The PDK used here is IHP SG13G2 with a modified .lib file: the timing, capacitance and power values were changed, while the .lef, .gds and wire RC files are unchanged. All results below are for the modified .lib, and differ from what the original PDK gives.

==> config.mk <==
export PLATFORM = ihp-sg13g2
export DESIGN_NAME = ode_result_unloader
export DESIGN_NICKNAME = d
export VERILOG_FILES = /design/src/rtl/ode_result_unloader_pkg.sv /design/src/rtl/ode_result_unloader.sv
export SDC_FILE = /design/constraint.sdc
export NUM_CORES = 1
export LEC_CHECK = 0
export BUFFER_PORTS_ARGS = -buffer_cell sg13g2_buf_2
export CELL_PAD_IN_SITES_DETAIL_PLACEMENT = 1
export CELL_PAD_IN_SITES_GLOBAL_PLACEMENT = 1
export CORE_ASPECT_RATIO = 0.9
export CORE_UTILIZATION = 28
export DETAILED_ROUTE_END_ITERATION = 8
export GPL_TIMING_DRIVEN = 0
export LIB_FILES = /design/modified/sg13g2_stdcell_typ_1p20V_25C.lib
export MAX_ROUTING_LAYER = Metal4
export PLACE_DENSITY = 0.65
export SYNTH_ARGS = -nofsm -noshare
export SYNTH_HDL_FRONTEND = slang
export SYNTH_SLANG_ARGS = --single-unit
==> constraint.sdc <==
create_clock -name CLK -period 3.5 [get_ports CLK]
set_input_delay 0.7 -clock CLK [delete_from_list [all_inputs] [get_ports CLK]]
set_output_delay 0.7 -clock CLK [all_outputs]
set_load 0.02 [all_outputs]
==> src/rtl/ode_result_unloader_pkg.sv <==
// Shared constants and FSM encoding for the solver-result unloader.
// RAM geometry matches the chip's 13-bit address / 64-bit data result store.
package ode_result_unloader_pkg;

    localparam int unsigned RamAddrWidth = 13;
    localparam int unsigned RamDataWidth = 64;
    localparam int unsigned CpuBusWidth  = 32;

    typedef enum logic [2:0] {
        StIdle   = 3'd0,
        StFetch  = 3'd1,
        StWait   = 3'd2,
        StSendLo = 3'd3,
        StSendHi = 3'd4,
        StFinish = 3'd5
    } unload_state_e;

endpackage

==> src/rtl/ode_result_unloader.sv <==
// Reads 64-bit result words from the solver RAM and streams each to the CPU as two
// 32-bit beats (low half first), every beat under a valid/ack handshake.
module ode_result_unloader
    import ode_result_unloader_pkg::*;
#(
    parameter int unsigned RAM_ADDRESS_WIDTH = RamAddrWidth,
    parameter int unsigned DATA_WIDTH        = RamDataWidth,
    parameter int unsigned BUS_WIDTH         = CpuBusWidth
) (
    input  logic                         CLK,
    input  logic                         RST,
    input  logic                         Start,
    input  logic [RAM_ADDRESS_WIDTH-1:0] Base_Address,
    input  logic [RAM_ADDRESS_WIDTH:0]   Word_Count,
    output logic [RAM_ADDRESS_WIDTH-1:0] RAM_RD_Address,
    input  logic [DATA_WIDTH-1:0]        RAM_RD_Data,
    input  logic                         CPU_Ack,
    output logic [BUS_WIDTH-1:0]         CPU_Bus_Out,
    output logic                         CPU_Bus_OE,
    output logic                         Data_Valid,
    output logic                         Busy,
    output logic                         Done_Unloading
);

    localparam logic [RAM_ADDRESS_WIDTH-1:0] AddrOne  = 1;
    localparam logic [RAM_ADDRESS_WIDTH:0]   CountOne = 1;

    unload_state_e                state_q, state_d;
    logic [RAM_ADDRESS_WIDTH-1:0] addr_q, addr_d;
    logic [RAM_ADDRESS_WIDTH:0]   remaining_q, remaining_d;
    logic [DATA_WIDTH-1:0]        hold_q, hold_d;
    // Set for the single cycle after a low-beat ack, forcing Data_Valid low.
    logic                         ackd_q, ackd_d;
    logic                         done_q, done_d;

    always_ff @(posedge CLK or posedge RST) begin
        if (RST) begin
            state_q <= StIdle;
        end else begin
            state_q <= state_d;
        end
    end

    always_comb begin
        state_d = state_q;
        unique case (state_q)
            StIdle: begin
                if (Start) begin
                    state_d = (Word_Count == '0) ? StFinish : StFetch;
                end
            end
            StFetch:  state_d = StWait;
            StWait:   state_d = StSendLo;
            StSendLo: begin
                if (ackd_q) begin
                    state_d = StSendHi;
                end
            end
            StSendHi: begin
                if (CPU_Ack) begin
                    state_d = (remaining_q == CountOne) ? StFinish : StFetch;
                end
            end
            StFinish: state_d = StIdle;
            default:  state_d = StIdle;
        endcase
    end

    always_comb begin
        addr_d      = addr_q;
        remaining_d = remaining_q;
        hold_d      = hold_q;
        ackd_d      = 1'b0;
        done_d      = (state_q == StFinish);
        unique case (state_q)
            StIdle: begin
                if (Start) begin
                    addr_d      = Base_Address;
                    remaining_d = Word_Count;
                end
            end
            StWait:   hold_d = RAM_RD_Data;
            StSendLo: ackd_d = !ackd_q && CPU_Ack;
            StSendHi: begin
                if (CPU_Ack) begin
                    addr_d      = addr_q + AddrOne;
                    remaining_d = remaining_q - CountOne;
                end
            end
            default: ;
        endcase
    end

    always_ff @(posedge CLK or posedge RST) begin
        if (RST) begin
            addr_q      <= '0;
            remaining_q <= '0;
            hold_q      <= '0;
            ackd_q      <= 1'b0;
            done_q      <= 1'b0;
        end else begin
            addr_q      <= addr_d;
            remaining_q <= remaining_d;
            hold_q      <= hold_d;
            ackd_q      <= ackd_d;
            done_q      <= done_d;
        end
    end

    // Outputs decode straight from state so a reset drops OE/Valid/Busy without a clock.
    always_comb begin
        CPU_Bus_Out = '0;
        CPU_Bus_OE  = 1'b0;
        Data_Valid  = 1'b0;
        Busy        = 1'b0;
        unique case (state_q)
            StFetch, StWait: Busy = 1'b1;
            StSendLo: begin
                CPU_Bus_Out = hold_q[BUS_WIDTH-1:0];
                CPU_Bus_OE  = 1'b1;
                Data_Valid  = !ackd_q;
                Busy        = 1'b1;
            end
            StSendHi: begin
                CPU_Bus_Out = hold_q[DATA_WIDTH-1:BUS_WIDTH];
                CPU_Bus_OE  = 1'b1;
                Data_Valid  = 1'b1;
                Busy        = 1'b1;
            end
            default: ;
        endcase
    end

    assign RAM_RD_Address = addr_q;
    assign Done_Unloading = done_q;

endmodule

==> ihp-sg13g2_excerpts/config.mk <==
# Excerpt of ihp-sg13g2/config.mk
# A value set with ?= is a default, which the design's own settings replace.
export DONT_USE_CELLS += \
sg13g2_lgcp_1 \
sg13g2_sighold \
sg13g2_slgcp_1 \
sg13g2_dfrbp_2
export CORE_MARGIN ?= 17.5
export PLACE_DENSITY ?= 0.65
export MIN_ROUTING_LAYER    ?= Metal2
export MAX_ROUTING_LAYER    ?= Metal5
==> ihp-sg13g2_excerpts/tech.lef <==
# Excerpt of ihp-sg13g2/lef/sg13g2_tech.lef
LAYER Metal1
  TYPE ROUTING ;
  DIRECTION HORIZONTAL ;
  PITCH 0.42 ;
  WIDTH 0.16 ;
END Metal1
LAYER Metal2
  TYPE ROUTING ;
  DIRECTION VERTICAL ;
  PITCH 0.48 ;
  WIDTH 0.20 ;
END Metal2
LAYER Metal3
  TYPE ROUTING ;
  DIRECTION HORIZONTAL ;
  PITCH 0.42 ;
  WIDTH 0.20 ;
END Metal3
LAYER Metal4
  TYPE ROUTING ;
  DIRECTION VERTICAL ;
  PITCH 0.48 ;
  WIDTH 0.20 ;
END Metal4
LAYER Metal5
  TYPE ROUTING ;
  DIRECTION HORIZONTAL ;
  PITCH 0.42 ;
  WIDTH 0.20 ;
END Metal5
# Excerpt of ihp-sg13g2/lef/sg13g2_stdcell.lef
SITE CoreSite
  CLASS CORE ;
  SIZE 0.48 BY 3.78 ;
END CoreSite
==> ihp-sg13g2_excerpts/setRC.tcl <==
# Excerpt of ihp-sg13g2/setRC.tcl
# Resistance in kohm and capacitance in pF, per um of wire. Final timing uses extracted values instead.
set_layer_rc -layer Metal2 -resistance 2.53519E-03 -capacitance 1.69121E-04
set_layer_rc -layer Metal3 -resistance 1.54329E-03 -capacitance 1.82832E-04
set_layer_rc -layer Metal4 -resistance 6.31424E-04 -capacitance 1.66454E-04
set_layer_rc -layer Metal5 -resistance 6.84051E-04 -capacitance 8.57431E-05
set_wire_rc -signal -resistance 2.07259E-03 -capacitance 1.73072E-04
set_wire_rc -clock -resistance 2.48603E-03 -capacitance 1.44812E-04
==> ihp-sg13g2_excerpts/modified/cells.lib <==
/* modified .lib (not the original values) */
/* Excerpt of the modified library that the flow read. Cells: for some kinds of gate, the type with
   the most total area after synthesis. Some cells of the worst setup path after synthesis are
   included. Delay tables are given for some arcs of that path, cut to the rows and columns near its
   slews and loads. Where several tables fit an arc's edges, the slowest sets its delay; tables that
   set no delay on this path are left out. The other tables are samples, cut to their first index
   points. Everything else is left out. */
/* /design/modified/sg13g2_stdcell_typ_1p20V_25C.lib (modified) */
library (sg13g2_stdcell_typ_1p20V_25C) {
  delay_model : table_lookup;
  capacitive_load_unit (1,pf);
  leakage_power_unit : "1pW";
  time_unit : "1ns";
  voltage_unit : "1V";
  input_threshold_pct_fall : 50;
  input_threshold_pct_rise : 50;
  nom_voltage : 1.2;
  output_threshold_pct_fall : 50;
  output_threshold_pct_rise : 50;
  slew_lower_threshold_pct_fall : 20;
  slew_lower_threshold_pct_rise : 20;
  slew_upper_threshold_pct_fall : 80;
  slew_upper_threshold_pct_rise : 80;
  power_lut_template (POWER_7x7ds1) {
    variable_1 : input_transition_time;
    variable_2 : total_output_net_capacitance;
  }
  lu_table_template (TIMING_DELAY_7x7ds1) {
    variable_1 : input_net_transition;
    variable_2 : total_output_net_capacitance;
  }
  power_lut_template (passive_POWER_7x1ds1) {
    variable_1 : input_transition_time;
  }
  cell (sg13g2_a22oi_1) {
    area : 10.8486;
    cell_leakage_power : 70.8212;
    pin (Y) {
      direction : "output";
      function : "!((A1*A2)+(B1*B2))";
      timing () {
        related_pin : "A2";
        timing_sense : negative_unate;
        timing_type : combinational;
        when : "(A1 * B1)";
        cell_fall (TIMING_DELAY_7x7ds1) {
          index_1 ("0.0186, 0.0966");
          index_2 ("0.001, 0.0234");
          values ( \
            "0.0416088, 0.123283", \
            "0.0675711, 0.155388" \
          );
        }
      }
      internal_power () {
        related_pin : "B2";
        rise_power (POWER_7x7ds1) {
          index_1 ("0.0186, 0.0966");
          index_2 ("0.001, 0.0234, 0.039");
          values ( \
            "0.00225358, 0.00246638, 0.0024561", \
            "0.00202296, 0.00226946, 0.00232207" \
          );
        }
      }
    }
    pin (A1) {
      direction : "input";
      capacitance : 0.00220356;
    }
    pin (A2) {
      direction : "input";
      capacitance : 0.00219794;
    }
    pin (B1) {
      direction : "input";
      capacitance : 0.00215689;
    }
    pin (B2) {
      direction : "input";
      capacitance : 0.00214093;
    }
  }
  cell (sg13g2_and3_1) {
    area : 12.7008;
    cell_leakage_power : 77.7309;
    pin (X) {
      direction : "output";
      function : "(A*B*C)";
      timing () {
        related_pin : "A";
        timing_sense : positive_unate;
        timing_type : combinational;
        cell_rise (TIMING_DELAY_7x7ds1) {
          index_1 ("0.0186, 0.0966, 0.174");
          index_2 ("0.001, 0.0234, 0.039");
          values ( \
            "0.0961934, 0.177094, 0.224134", \
            "0.130219, 0.211665, 0.259014", \
            "0.154988, 0.238077, 0.285449" \
          );
        }
      }
    }
    pin (A) {
      direction : "input";
      capacitance : 0.00235822;
    }
    pin (B) {
      direction : "input";
      capacitance : 0.0023384;
    }
    pin (C) {
      direction : "input";
      capacitance : 0.00234591;
    }
  }
  cell (sg13g2_buf_4) {
    area : 14.5152;
    pin (X) {
      direction : "output";
      function : "A";
      timing () {
        related_pin : "A";
        timing_sense : positive_unate;
        timing_type : combinational;
        cell_fall (TIMING_DELAY_7x7ds1) {
          index_1 ("0.0186, 0.0966");
          index_2 ("0.001, 0.0936, 0.156");
          values ( \
            "0.0705624, 0.14311, 0.183127", \
            "0.112825, 0.186512, 0.226706" \
          );
        }
      }
    }
    pin (A) {
      direction : "input";
      capacitance : 0.00281363;
    }
  }
  cell (sg13g2_buf_8) {
    area : 23.5872;
    cell_leakage_power : 505.664;
    pin (X) {
      direction : "output";
      function : "A";
    }
    pin (A) {
      direction : "input";
      capacitance : 0.00650999;
    }
  }
  cell (sg13g2_dfrbpq_1) {
    area : 48.9888;
    cell_leakage_power : 250.153;
    pin (Q) {
      direction : "output";
      function : "IQ";
      timing () {
        related_pin : "CLK";
        timing_sense : non_unate;
        timing_type : rising_edge;
        cell_fall (TIMING_DELAY_7x7ds1) {
          index_1 ("0.0186, 0.0966");
          index_2 ("0.001, 0.0234, 0.039");
          values ( \
            "0.155828, 0.211209, 0.246168", \
            "0.193813, 0.249322, 0.284419" \
          );
        }
      }
    }
    pin (CLK) {
      direction : "input";
      capacitance : 0.00191108;
      internal_power () {
        rise_power (passive_POWER_7x1ds1) {
          index_1 ("0.0186, 0.0966");
          values ( \
            "0.0079537, 0.00767556" \
          );
        }
      }
    }
    pin (D) {
      direction : "input";
      capacitance : 0.000979538;
    }
    pin (RESET_B) {
      direction : "input";
      capacitance : 0.0035098;
    }
    ff (IQ,IQN) {
      clear : "RESET_B'";
      clocked_on : "CLK";
      next_state : "D";
    }
  }
  cell (sg13g2_inv_1) {
    area : 5.4432;
    cell_leakage_power : 26.4613;
    pin (Y) {
      direction : "output";
      function : "!(A)";
      timing () {
        related_pin : "A";
        timing_sense : negative_unate;
        timing_type : combinational;
        cell_rise (TIMING_DELAY_7x7ds1) {
          index_1 ("0.0186, 0.0966");
          index_2 ("0.001, 0.0234, 0.039");
          values ( \
            "0.0232381, 0.0959335, 0.144795", \
            "0.0450117, 0.143938, 0.194746" \
          );
        }
      }
    }
    pin (A) {
      direction : "input";
      capacitance : 0.00223661;
    }
  }
  cell (sg13g2_mux2_1) {
    area : 18.144;
    cell_leakage_power : 152.73;
    pin (X) {
      direction : "output";
      function : "(!S*A0)+(S*A1)";
      timing () {
        related_pin : "A0";
        timing_sense : positive_unate;
        timing_type : combinational;
        cell_rise (TIMING_DELAY_7x7ds1) {
          index_1 ("0.0186, 0.0966, 0.174");
          index_2 ("0.001, 0.0234, 0.039");
          values ( \
            "0.0606548, 0.114873, 0.148953", \
            "0.08792, 0.142394, 0.176548", \
            "0.106474, 0.161633, 0.195897" \
          );
        }
      }
      internal_power () {
        related_pin : "S";
        rise_power (POWER_7x7ds1) {
          index_1 ("0.0186, 0.0966, 0.174");
          index_2 ("0.001, 0.0234, 0.039");
          values ( \
            "0.00971214, 0.0101194, 0.0101488", \
            "0.00961441, 0.010001, 0.0100635", \
            "0.00958103, 0.00989186, 0.00995777" \
          );
        }
      }
    }
    pin (A0) {
      direction : "input";
      capacitance : 0.00266933;
    }
    pin (A1) {
      direction : "input";
      capacitance : 0.00276923;
    }
    pin (S) {
      direction : "input";
      capacitance : 0.0048483;
    }
  }
  cell (sg13g2_nand2_1) {
    area : 7.2576;
    cell_leakage_power : 31.6858;
    pin (Y) {
      direction : "output";
      function : "!(A*B)";
      timing () {
        related_pin : "A";
        timing_sense : negative_unate;
        timing_type : combinational;
        cell_rise (TIMING_DELAY_7x7ds1) {
          index_1 ("0.0186, 0.0966, 0.174");
          index_2 ("0.001, 0.0234, 0.039");
          values ( \
            "0.0184016, 0.0703568, 0.105378", \
            "0.0354015, 0.104906, 0.141176", \
            "0.0438852, 0.132279, 0.172882" \
          );
        }
      }
    }
    pin (A) {
      direction : "input";
      capacitance : 0.0024819;
    }
    pin (B) {
      direction : "input";
      capacitance : 0.00256118;
    }
  }
  cell (sg13g2_nor2_1) {
    area : 7.2576;
    pin (Y) {
      direction : "output";
      function : "!(A+B)";
      timing () {
        related_pin : "B";
        timing_sense : negative_unate;
        timing_type : combinational;
        cell_rise (TIMING_DELAY_7x7ds1) {
          index_1 ("0.0186, 0.0966");
          index_2 ("0.001, 0.0234");
          values ( \
            "0.0347348, 0.164526", \
            "0.0571519, 0.199124" \
          );
        }
      }
    }
    pin (A) {
      direction : "input";
      capacitance : 0.00261498;
    }
    pin (B) {
      direction : "input";
      capacitance : 0.00251039;
    }
  }
  cell (sg13g2_nor4_2) {
    area : 21.7728;
    cell_leakage_power : 147.656;
    pin (Y) {
      direction : "output";
      function : "!(A+B+C+D)";
    }
    pin (A) {
      direction : "input";
      capacitance : 0.00495264;
    }
    pin (B) {
      direction : "input";
      capacitance : 0.00491676;
    }
    pin (C) {
      direction : "input";
      capacitance : 0.00487797;
    }
    pin (D) {
      direction : "input";
      capacitance : 0.00475921;
    }
  }
  cell (sg13g2_o21ai_1) {
    area : 9.072;
    cell_leakage_power : 88.648;
    pin (Y) {
      direction : "output";
      function : "!((A1+A2)*B1)";
      timing () {
        related_pin : "A1";
        timing_sense : negative_unate;
        timing_type : combinational;
        cell_rise (TIMING_DELAY_7x7ds1) {
          index_1 ("0.0186, 0.0966");
          index_2 ("0.001, 0.0234, 0.039");
          values ( \
            "0.05481, 0.183374, 0.271407", \
            "0.0781856, 0.209946, 0.298211" \
          );
        }
      }
    }
    pin (A1) {
      direction : "input";
      capacitance : 0.00269724;
    }
    pin (A2) {
      direction : "input";
      capacitance : 0.00267248;
    }
    pin (B1) {
      direction : "input";
      capacitance : 0.0025677;
    }
  }
  cell (sg13g2_or2_1) {
    area : 9.072;
    cell_leakage_power : 76.9797;
    pin (X) {
      direction : "output";
      function : "(A+B)";
      timing () {
        related_pin : "A";
        timing_sense : positive_unate;
        timing_type : combinational;
        cell_fall (TIMING_DELAY_7x7ds1) {
          index_1 ("0.0186, 0.0966, 0.174");
          index_2 ("0.001, 0.0234");
          values ( \
            "0.10571, 0.179409", \
            "0.13918, 0.213816", \
            "0.162558, 0.239113" \
          );
        }
      }
    }
    pin (A) {
      direction : "input";
      capacitance : 0.00204906;
    }
    pin (B) {
      direction : "input";
      capacitance : 0.00190661;
    }
  }
  cell (sg13g2_xnor2_1) {
    area : 14.5152;
    cell_leakage_power : 153.866;
    pin (Y) {
      direction : "output";
      function : "!(A^B)";
      timing () {
        related_pin : "A";
        timing_sense : non_unate;
        timing_type : combinational;
        cell_rise (TIMING_DELAY_7x7ds1) {
          index_1 ("0.0186, 0.0966, 0.174");
          index_2 ("0.001, 0.0234, 0.039");
          values ( \
            "0.0674512, 0.231155, 0.34267", \
            "0.101603, 0.271043, 0.38301", \
            "0.122819, 0.305495, 0.418429" \
          );
        }
      }
    }
    pin (A) {
      direction : "input";
      capacitance : 0.00404769;
    }
    pin (B) {
      direction : "input";
      capacitance : 0.00366358;
    }
  }
}
Results with the modified .lib:
# Word-level counts from Yosys, hierarchy flattened
# Cells that the tools add are included.
[op_classes] add_sub_neg=2 eq_ne=9 mux=17 n_reduce_logical=9
[op_table] operator="one-hot mux 32 bit (2 select lines)" count=1
[op_table] operator="two-way mux 14 bit" count=2
[op_table] operator="one-hot mux 14 bit (2 select lines)" count=1
[op_table] operator="two-way mux 13 bit" count=2
[op_table] operator="one-hot mux 13 bit (2 select lines)" count=1
[op_table] operator="two-way mux 3 bit" count=5
[op_table] operator="one-hot mux 3 bit (5 select lines)" count=1
[op_table] operator="== test 14 x 1 -> 1 bit, second input constant" count=1
[op_table] operator="zero test 14 bit" count=1
[op_table] operator="subtractor 14 x 1 -> 14 bit, second input constant" count=1
[op_table] operator="adder 13 x 1 -> 13 bit, second input constant" count=1
[op_table] operator="== test 3 x 2 -> 1 bit, second input constant" count=2
[op_table] operator="== test 3 bit, second input constant" count=2
[op_table] operator="inequality test 2 bit, second input constant" count=3
[op_table] operator="AND reduction 3 bit" count=2
[op_table] operator="OR reduction 4 bit" count=1
[op_table] operator="== test 3 x 1 -> 1 bit, second input constant" count=1
[op_table] operator="zero test 3 bit" count=1
[op_table] operator="two-way mux 1 bit" count=3
[op_table] operator="one-hot mux 1 bit (2 select lines)" count=1
[op_table] operator="nonzero test 2 bit" count=1
[op_table] operator="OR reduction 2 bit" count=1
[op_table] operator="logical AND 1 bit" count=1
[op_table] operator="zero test 1 bit" count=1
[totals] reg_bits=96 output_inout_bits=49

# Longest topological paths before layout
[depth] depth_word=4 mapped_depth=8 depth_no_buf=4

# Worst setup path before layout
# OpenSTA, ideal clock, no wires.
[synth_path] path_kind="register -> output" start="register state_q[0]" end="output port CPU_Bus_Out[10]" arrival_time_ns=0.890 t_required_ns=2.800 path_slack_ns=1.910 path_stages_with_launch=9 n_path_buf=4 cell_sequence="dfrbpq_1 buf_8 or2_1 buf_4 nor2_1 buf_8 buf_8 a22oi_1 inv_1"
[synth_between] elab_chain_len=2 word_cells_on_any_way=3
[synth_rtl] item="start, declared" line="ode_result_unloader.sv:28" rtl="unload_state_e state_q, state_d;"
[synth_rtl] item="start signal, assigned" line="ode_result_unloader.sv:38" rtl="state_q <= StIdle;"
[synth_rtl] item="start signal, assigned" line="ode_result_unloader.sv:40" rtl="state_q <= state_d;"
[synth_rtl] item="== test 3 bit or == test 3 x 2 -> 1 bit (tied branches)" line="ode_result_unloader.sv:116" rtl="unique case (state_q)"
[synth_rtl] item="one-hot mux 32 bit (2 select lines) (*)" line="ode_result_unloader.sv:116"
[synth_rtl] item="end, declared" line="ode_result_unloader.sv:18" rtl="output logic [BUS_WIDTH-1:0] CPU_Bus_Out,"
# Every way passes the cells marked *; elsewhere a longest branch is shown, timed or not.

# Worst setup path in the final report
[layout_path] start="register state_q[0]" end="output port CPU_Bus_Out[29]"
# Same word-level chain as after synthesis.

# Use of the excerpt's cells after synthesis
[synth_cell_usage] lib_cell="dfrbpq_1" count=96 total_area_um2=4702.9
[synth_cell_usage] lib_cell="mux2_1" count=66 total_area_um2=1197.5
[synth_cell_usage] lib_cell="a22oi_1" count=41 total_area_um2=444.8
[synth_cell_usage] lib_cell="buf_8" count=18 total_area_um2=424.6
[synth_cell_usage] lib_cell="o21ai_1" count=31 total_area_um2=281.2
[synth_cell_usage] lib_cell="inv_1" count=46 total_area_um2=250.4
[synth_cell_usage] lib_cell="and3_1" count=11 total_area_um2=139.7
[synth_cell_usage] lib_cell="nor4_2" count=6 total_area_um2=130.6
[synth_cell_usage] lib_cell="nand2_1" count=17 total_area_um2=123.4
[synth_cell_usage] lib_cell="nor2_1" count=16 total_area_um2=116.1
[synth_cell_usage] lib_cell="buf_4" count=7 total_area_um2=101.6
[synth_cell_usage] lib_cell="or2_1" count=7 total_area_um2=63.5
[synth_cell_usage] lib_cell="xnor2_1" count=1 total_area_um2=14.5
[synth_cell_usage] lib_cell="types not in the excerpt (19)" count=107 total_area_um2=1126.7
[synth_cell_usage] lib_cell="total" count=470 total_area_um2=9117.6

# Worst setup path after synthesis, arc by arc
# OpenSTA, ideal clock, no wires.
[synth_launch] path_kind="register -> output" launch_clock_arrival_ns=0.0000
[synth_arcs] lib_cell="dfrbpq_1" arc="CLK to Q" edge_in_out="rise to fall" input_transition_ns=0.0000 fanout=1 output_load_pF=0.0064 cell_delay_ns=0.1601
[synth_arcs] lib_cell="buf_8" arc="A to X" edge_in_out="fall to fall" input_transition_ns=0.0303 fanout=10 output_load_pF=0.0258 cell_delay_ns=0.0874
[synth_arcs] lib_cell="or2_1" arc="A to X" edge_in_out="fall to fall" input_transition_ns=0.0289 fanout=1 output_load_pF=0.0027 cell_delay_ns=0.1157
[synth_arcs] lib_cell="buf_4" arc="A to X" edge_in_out="fall to fall" input_transition_ns=0.0312 fanout=5 output_load_pF=0.0168 cell_delay_ns=0.0898
[synth_arcs] lib_cell="nor2_1" arc="B to Y" edge_in_out="fall to rise" input_transition_ns=0.0320 fanout=2 output_load_pF=0.0090 cell_delay_ns=0.0855
[synth_arcs] lib_cell="buf_8" arc="A to X" edge_in_out="rise to rise" input_transition_ns=0.0915 fanout=10 output_load_pF=0.0364 cell_delay_ns=0.1189
[synth_arcs] lib_cell="buf_8" arc="A to X" edge_in_out="rise to rise" input_transition_ns=0.0390 fanout=10 output_load_pF=0.0223 cell_delay_ns=0.0838
[synth_arcs] lib_cell="a22oi_1" arc="A2 to Y" edge_in_out="rise to fall" input_transition_ns=0.0289 fanout=1 output_load_pF=0.0022 cell_delay_ns=0.0494
[synth_arcs] lib_cell="inv_1" arc="A to Y" edge_in_out="fall to rise" input_transition_ns=0.0435 fanout=1 output_load_pF=0.0200 cell_delay_ns=0.0990
[synth_path_end] arrival_time_ns=0.8897 t_required_ns=2.8000 path_slack_ns=1.9103

Results with the modified .lib:
==> results.yml <==
drt:
  antenna_left: 0
  drt_iter0_drc: 185
  firstDrtPassIters: 4
  drc: 0
  vias: 4303
  metal4RoutedLength_microns: 223
  wirelength_mm: 25.2
  metal3_length_mm: 11.7
  vias_per_cell: 6.37
  metal2_length_mm: 13.3
  wl_per_cell_microns: 37.4
power_and_ir_drop:
  p_per_area_nw_per_um2: 411
  clkPwrFrac: 0.231
  p_switching_mw: 1.33
  seq_power_share: 0.381
  swShare: 0.283
  internal_power_mw: 3.39
  total_power_mw: 4.72
  power_frac_comb: 0.388
  ir_drop_mv: 3.18
  p_leak_nw: 559
sta:
  worst_clock_skew_ns: 0.0175
  setup_viol: 0
  rsz0062_at_grt: "no"
  slew_headroom: 0.867
  period_needed_ns: 2.85
  drv_slew: 0
  hold_viol: 0
  fmax_mhz: 350
  fin_crit_sh: 0.816
  fanout_violations: 1
  worstMarginPinSlew_ns: 0.334
  tns_ns: 0
worst_setup_path:
  reg2reg_to: "hold_q[37]"
  crit-reg2reg-launch: "state_q[0]"
  path_buf_inv: 9
  cp_top_family: "buffers and inverters"
  worstSetupEndpointType: "output pin"
  arrival_ns: 2.15
  worstRegToRegCells: 8
  crit_type: "reg2out"
  r2r_setup_slack_ns: 1.79
  start_kind: "flip-flop"
  path_cells: "buf_8 > buf_1 > or2_1 > buf_4 > nor2_1 > buf_8 > buf_1 > buf_8 > buf_1 > a22oi_1 > inv_1 > buf_2"
  max_stage_delay_ns: 0.29
  cp.required_ns: 2.80
  critPathSlowestCell: "buf_1"
  crit_path_max_fanout: 8
cts:
  postCtsResizedCells: 0
  cts_hold_buffers: 0
  cts_buffers: 17
  cts_htree_levels: 4
  clockBufferDepth: 2
  root_buffer: "buf_8"
  cts.sinks: 96
  clk_pin_slew_worst_paths_ns: 0.03
  cts_setup_buffers: 0
  cts_tree: "built"
  clk_latency_ns: 0.32
die:
  die_area_sq_um: 46400
  num_tap_cells: 0
  die_x_microns: 225
  rows: 44
  io_pins: 144
  coreArea_sq_um: 31500
  dieHeight_microns: 206
  initial_core_util: 0.289
placement:
  gp_congestion: 0.654
  portBuffers: 143
  hpwl_mm: 20.4
layout:
  multi_input_comb_area_sq_um: 3490
  finalNetCount: 772
  fillers: 2177
  area_delta_synth_final_pct: 26.0
  insertedDiodeCount: 0
  drive_above_1_share: 0.295
  seq_area_sq_um: 4700
synth:
  syn_inst: 470
  synth_top_area_share: 0.516
  avgSynthCellArea_sq_um: 19.4
  synthFlopType: "dfrbpq_1"
  yosys-top-cells-count: "dfrbpq_1, mux2_1, inv_1"
  yosysMostFrequentCell: "dfrbpq_1"
  synth-seq-cells: 96
  ys_seq_area_frac: 0.516
  synthTopCellsByArea: "dfrbpq_1, mux2_1, a22oi_1"
  synth_top_area_cell: "dfrbpq_1"
  synth_area_sq_um: 9120
  ys_warn_count: 1
  syn_nets: 565
  synth_cell_type_count: 32
grt:
  grt_pass1_wl_mm: 37.7
  grt_max_degree: 17
  grt_pass1_vias: 4846
  globalRouteTotalUtil: 0.101
  antenna_found_initial: 0
  gr-total-overflow: 0
hold_path:
  hp-class: "reg2reg"
  hold_depth: 2
  hold-path-endpoint: "RAM_RD_Address[6]"
  hp-start: "RAM_RD_Address[6]"
run_status:
  outcome: "finished with violations"
  violations: "max-fanout violations"
job:
  maxCapViolCount: 0
## registers in the layout, indices dropped and copies added, names as in the netlist
signal	count
state_q	3
Done_Unloading	1
ackd_q	1
RAM_RD_Address	13
remaining_q	14
hold_q	64
## layer usage
metal	global-route usage	share of wire	vias up
Metal1	-	-	2170
Metal2	0.179	0.53	2093
Metal3	0.120	0.46	40
Metal4	0	0.0088	0
Metal5	-	0	-
## area by class of cell
cell class	count	share of cell area
Buffer	38	0.0578
Clock buffer	17	0.0652
Inverter	47	0.0227
Multi-Input combinational cell	289	0.304
Sequential cell	96	0.409
Timing Repair Buffer	188	0.141
## layout by cell type, fill, tap and decap left out
| cell type | synthesis | routed |
|---|---|---|
| dfrbpq_1 | 96 | 96 |
| a22oi_1 | 41 | 41 |
| nor4_2 | 6 | 6 |
| and4_1 | 4 | 4 |
| nand2_1 | 17 | 17 |
| mux2_1 | 66 | 66 |
| nor2_1 | 16 | 16 |
| nor4_1 | 5 | 5 |
| nor3_1 | 13 | 13 |
| buf_4 | 7 | 7 |
| or3_1 | 1 | 1 |
| a21o_1 | 7 | 7 |
| nand2b_1 | 3 | 3 |
| o21ai_1 | 31 | 31 |
| buf_16 | 1 | 17 |
| and2_1 | 5 | 5 |
| or2_1 | 7 | 7 |
| buf_8 | 18 | 19 |
| buf_1 | 9 | 54 |
| inv_1 | 46 | 46 |
| xnor2_1 | 1 | 1 |
| nor2_2 | 1 | 1 |
| nor2b_1 | 6 | 6 |
| nand3_1 | 8 | 8 |
| and3_1 | 11 | 11 |
| a221oi_1 | 8 | 8 |
| a21oi_1 | 23 | 23 |
| inv_4 | 1 | 1 |
| nand4_1 | 6 | 6 |
| buf_2 | 3 | 146 |
| nor3_2 | 2 | 2 |
| nand3b_1 | 1 | 1 |
## tightest hold or removal path, stage by stage (launching register included)
cell	delay, ns
dfrbpq_1	0.18
a21oi_1	0.04
nor2b_1	0.03
## power groups by stage
stage,clock (mW),combinational (mW),sequential (mW)
4_1_cts,1.11,1.86,1.80
6_report,1.09,1.83,1.80
5_1_grt,1.15,2.00,1.84
2_1_floorplan,0,1.18,1.78
3_5_place_dp,0,1.84,1.81
3_3_place_gp,0,1.73,1.79
## per-stage QoR
stage | setup WS, ns | instances | hold slack [ns] | util | cell area (sq um)
2_1_floorplan | 1.28 | 470 | 0.255 | - | 9120
3_3_place_gp | 0.417 | 613 | 0.278 | 0.330 | 10400
3_5_place_dp | 0.944 | 658 | 0.271 | 0.341 | 10700
4_1_cts | 0.601 | 675 | 0.281 | 0.364 | 11500
5_1_grt | 0.391 | 675 | 0.299 | 0.364 | 11500
6_report | 0.645 | 675 | 0.278 | 0.364 | 11500
## how the worst max path moves through the flow
stage          cells after the start        from               to
3_3_place_gp                       2         RST       hold_q[48]
5_1_grt                           12  state_q[0]  CPU_Bus_Out[18]
6_report                          12  state_q[0]  CPU_Bus_Out[29]
4_1_cts                           12  state_q[0]  CPU_Bus_Out[18]
3_5_place_dp                      12  state_q[0]  CPU_Bus_Out[29]
2_1_floorplan                      1         RST   Done_Unloading
## kinds of logic (layout without fill, tap and decap cells)
family,after synthesis,count (layout),synth area share
muxes,66,66,0.131
DFF,96,96,0.516
xor gates and xnor gates,1,1,0.00159
AOI/OAI and AO/OA,110,110,0.125
buffers and inverters,85,290,0.101
and+or+nand+nor,112,112,0.125
Note: power is estimated with default switching activity, not from simulation.
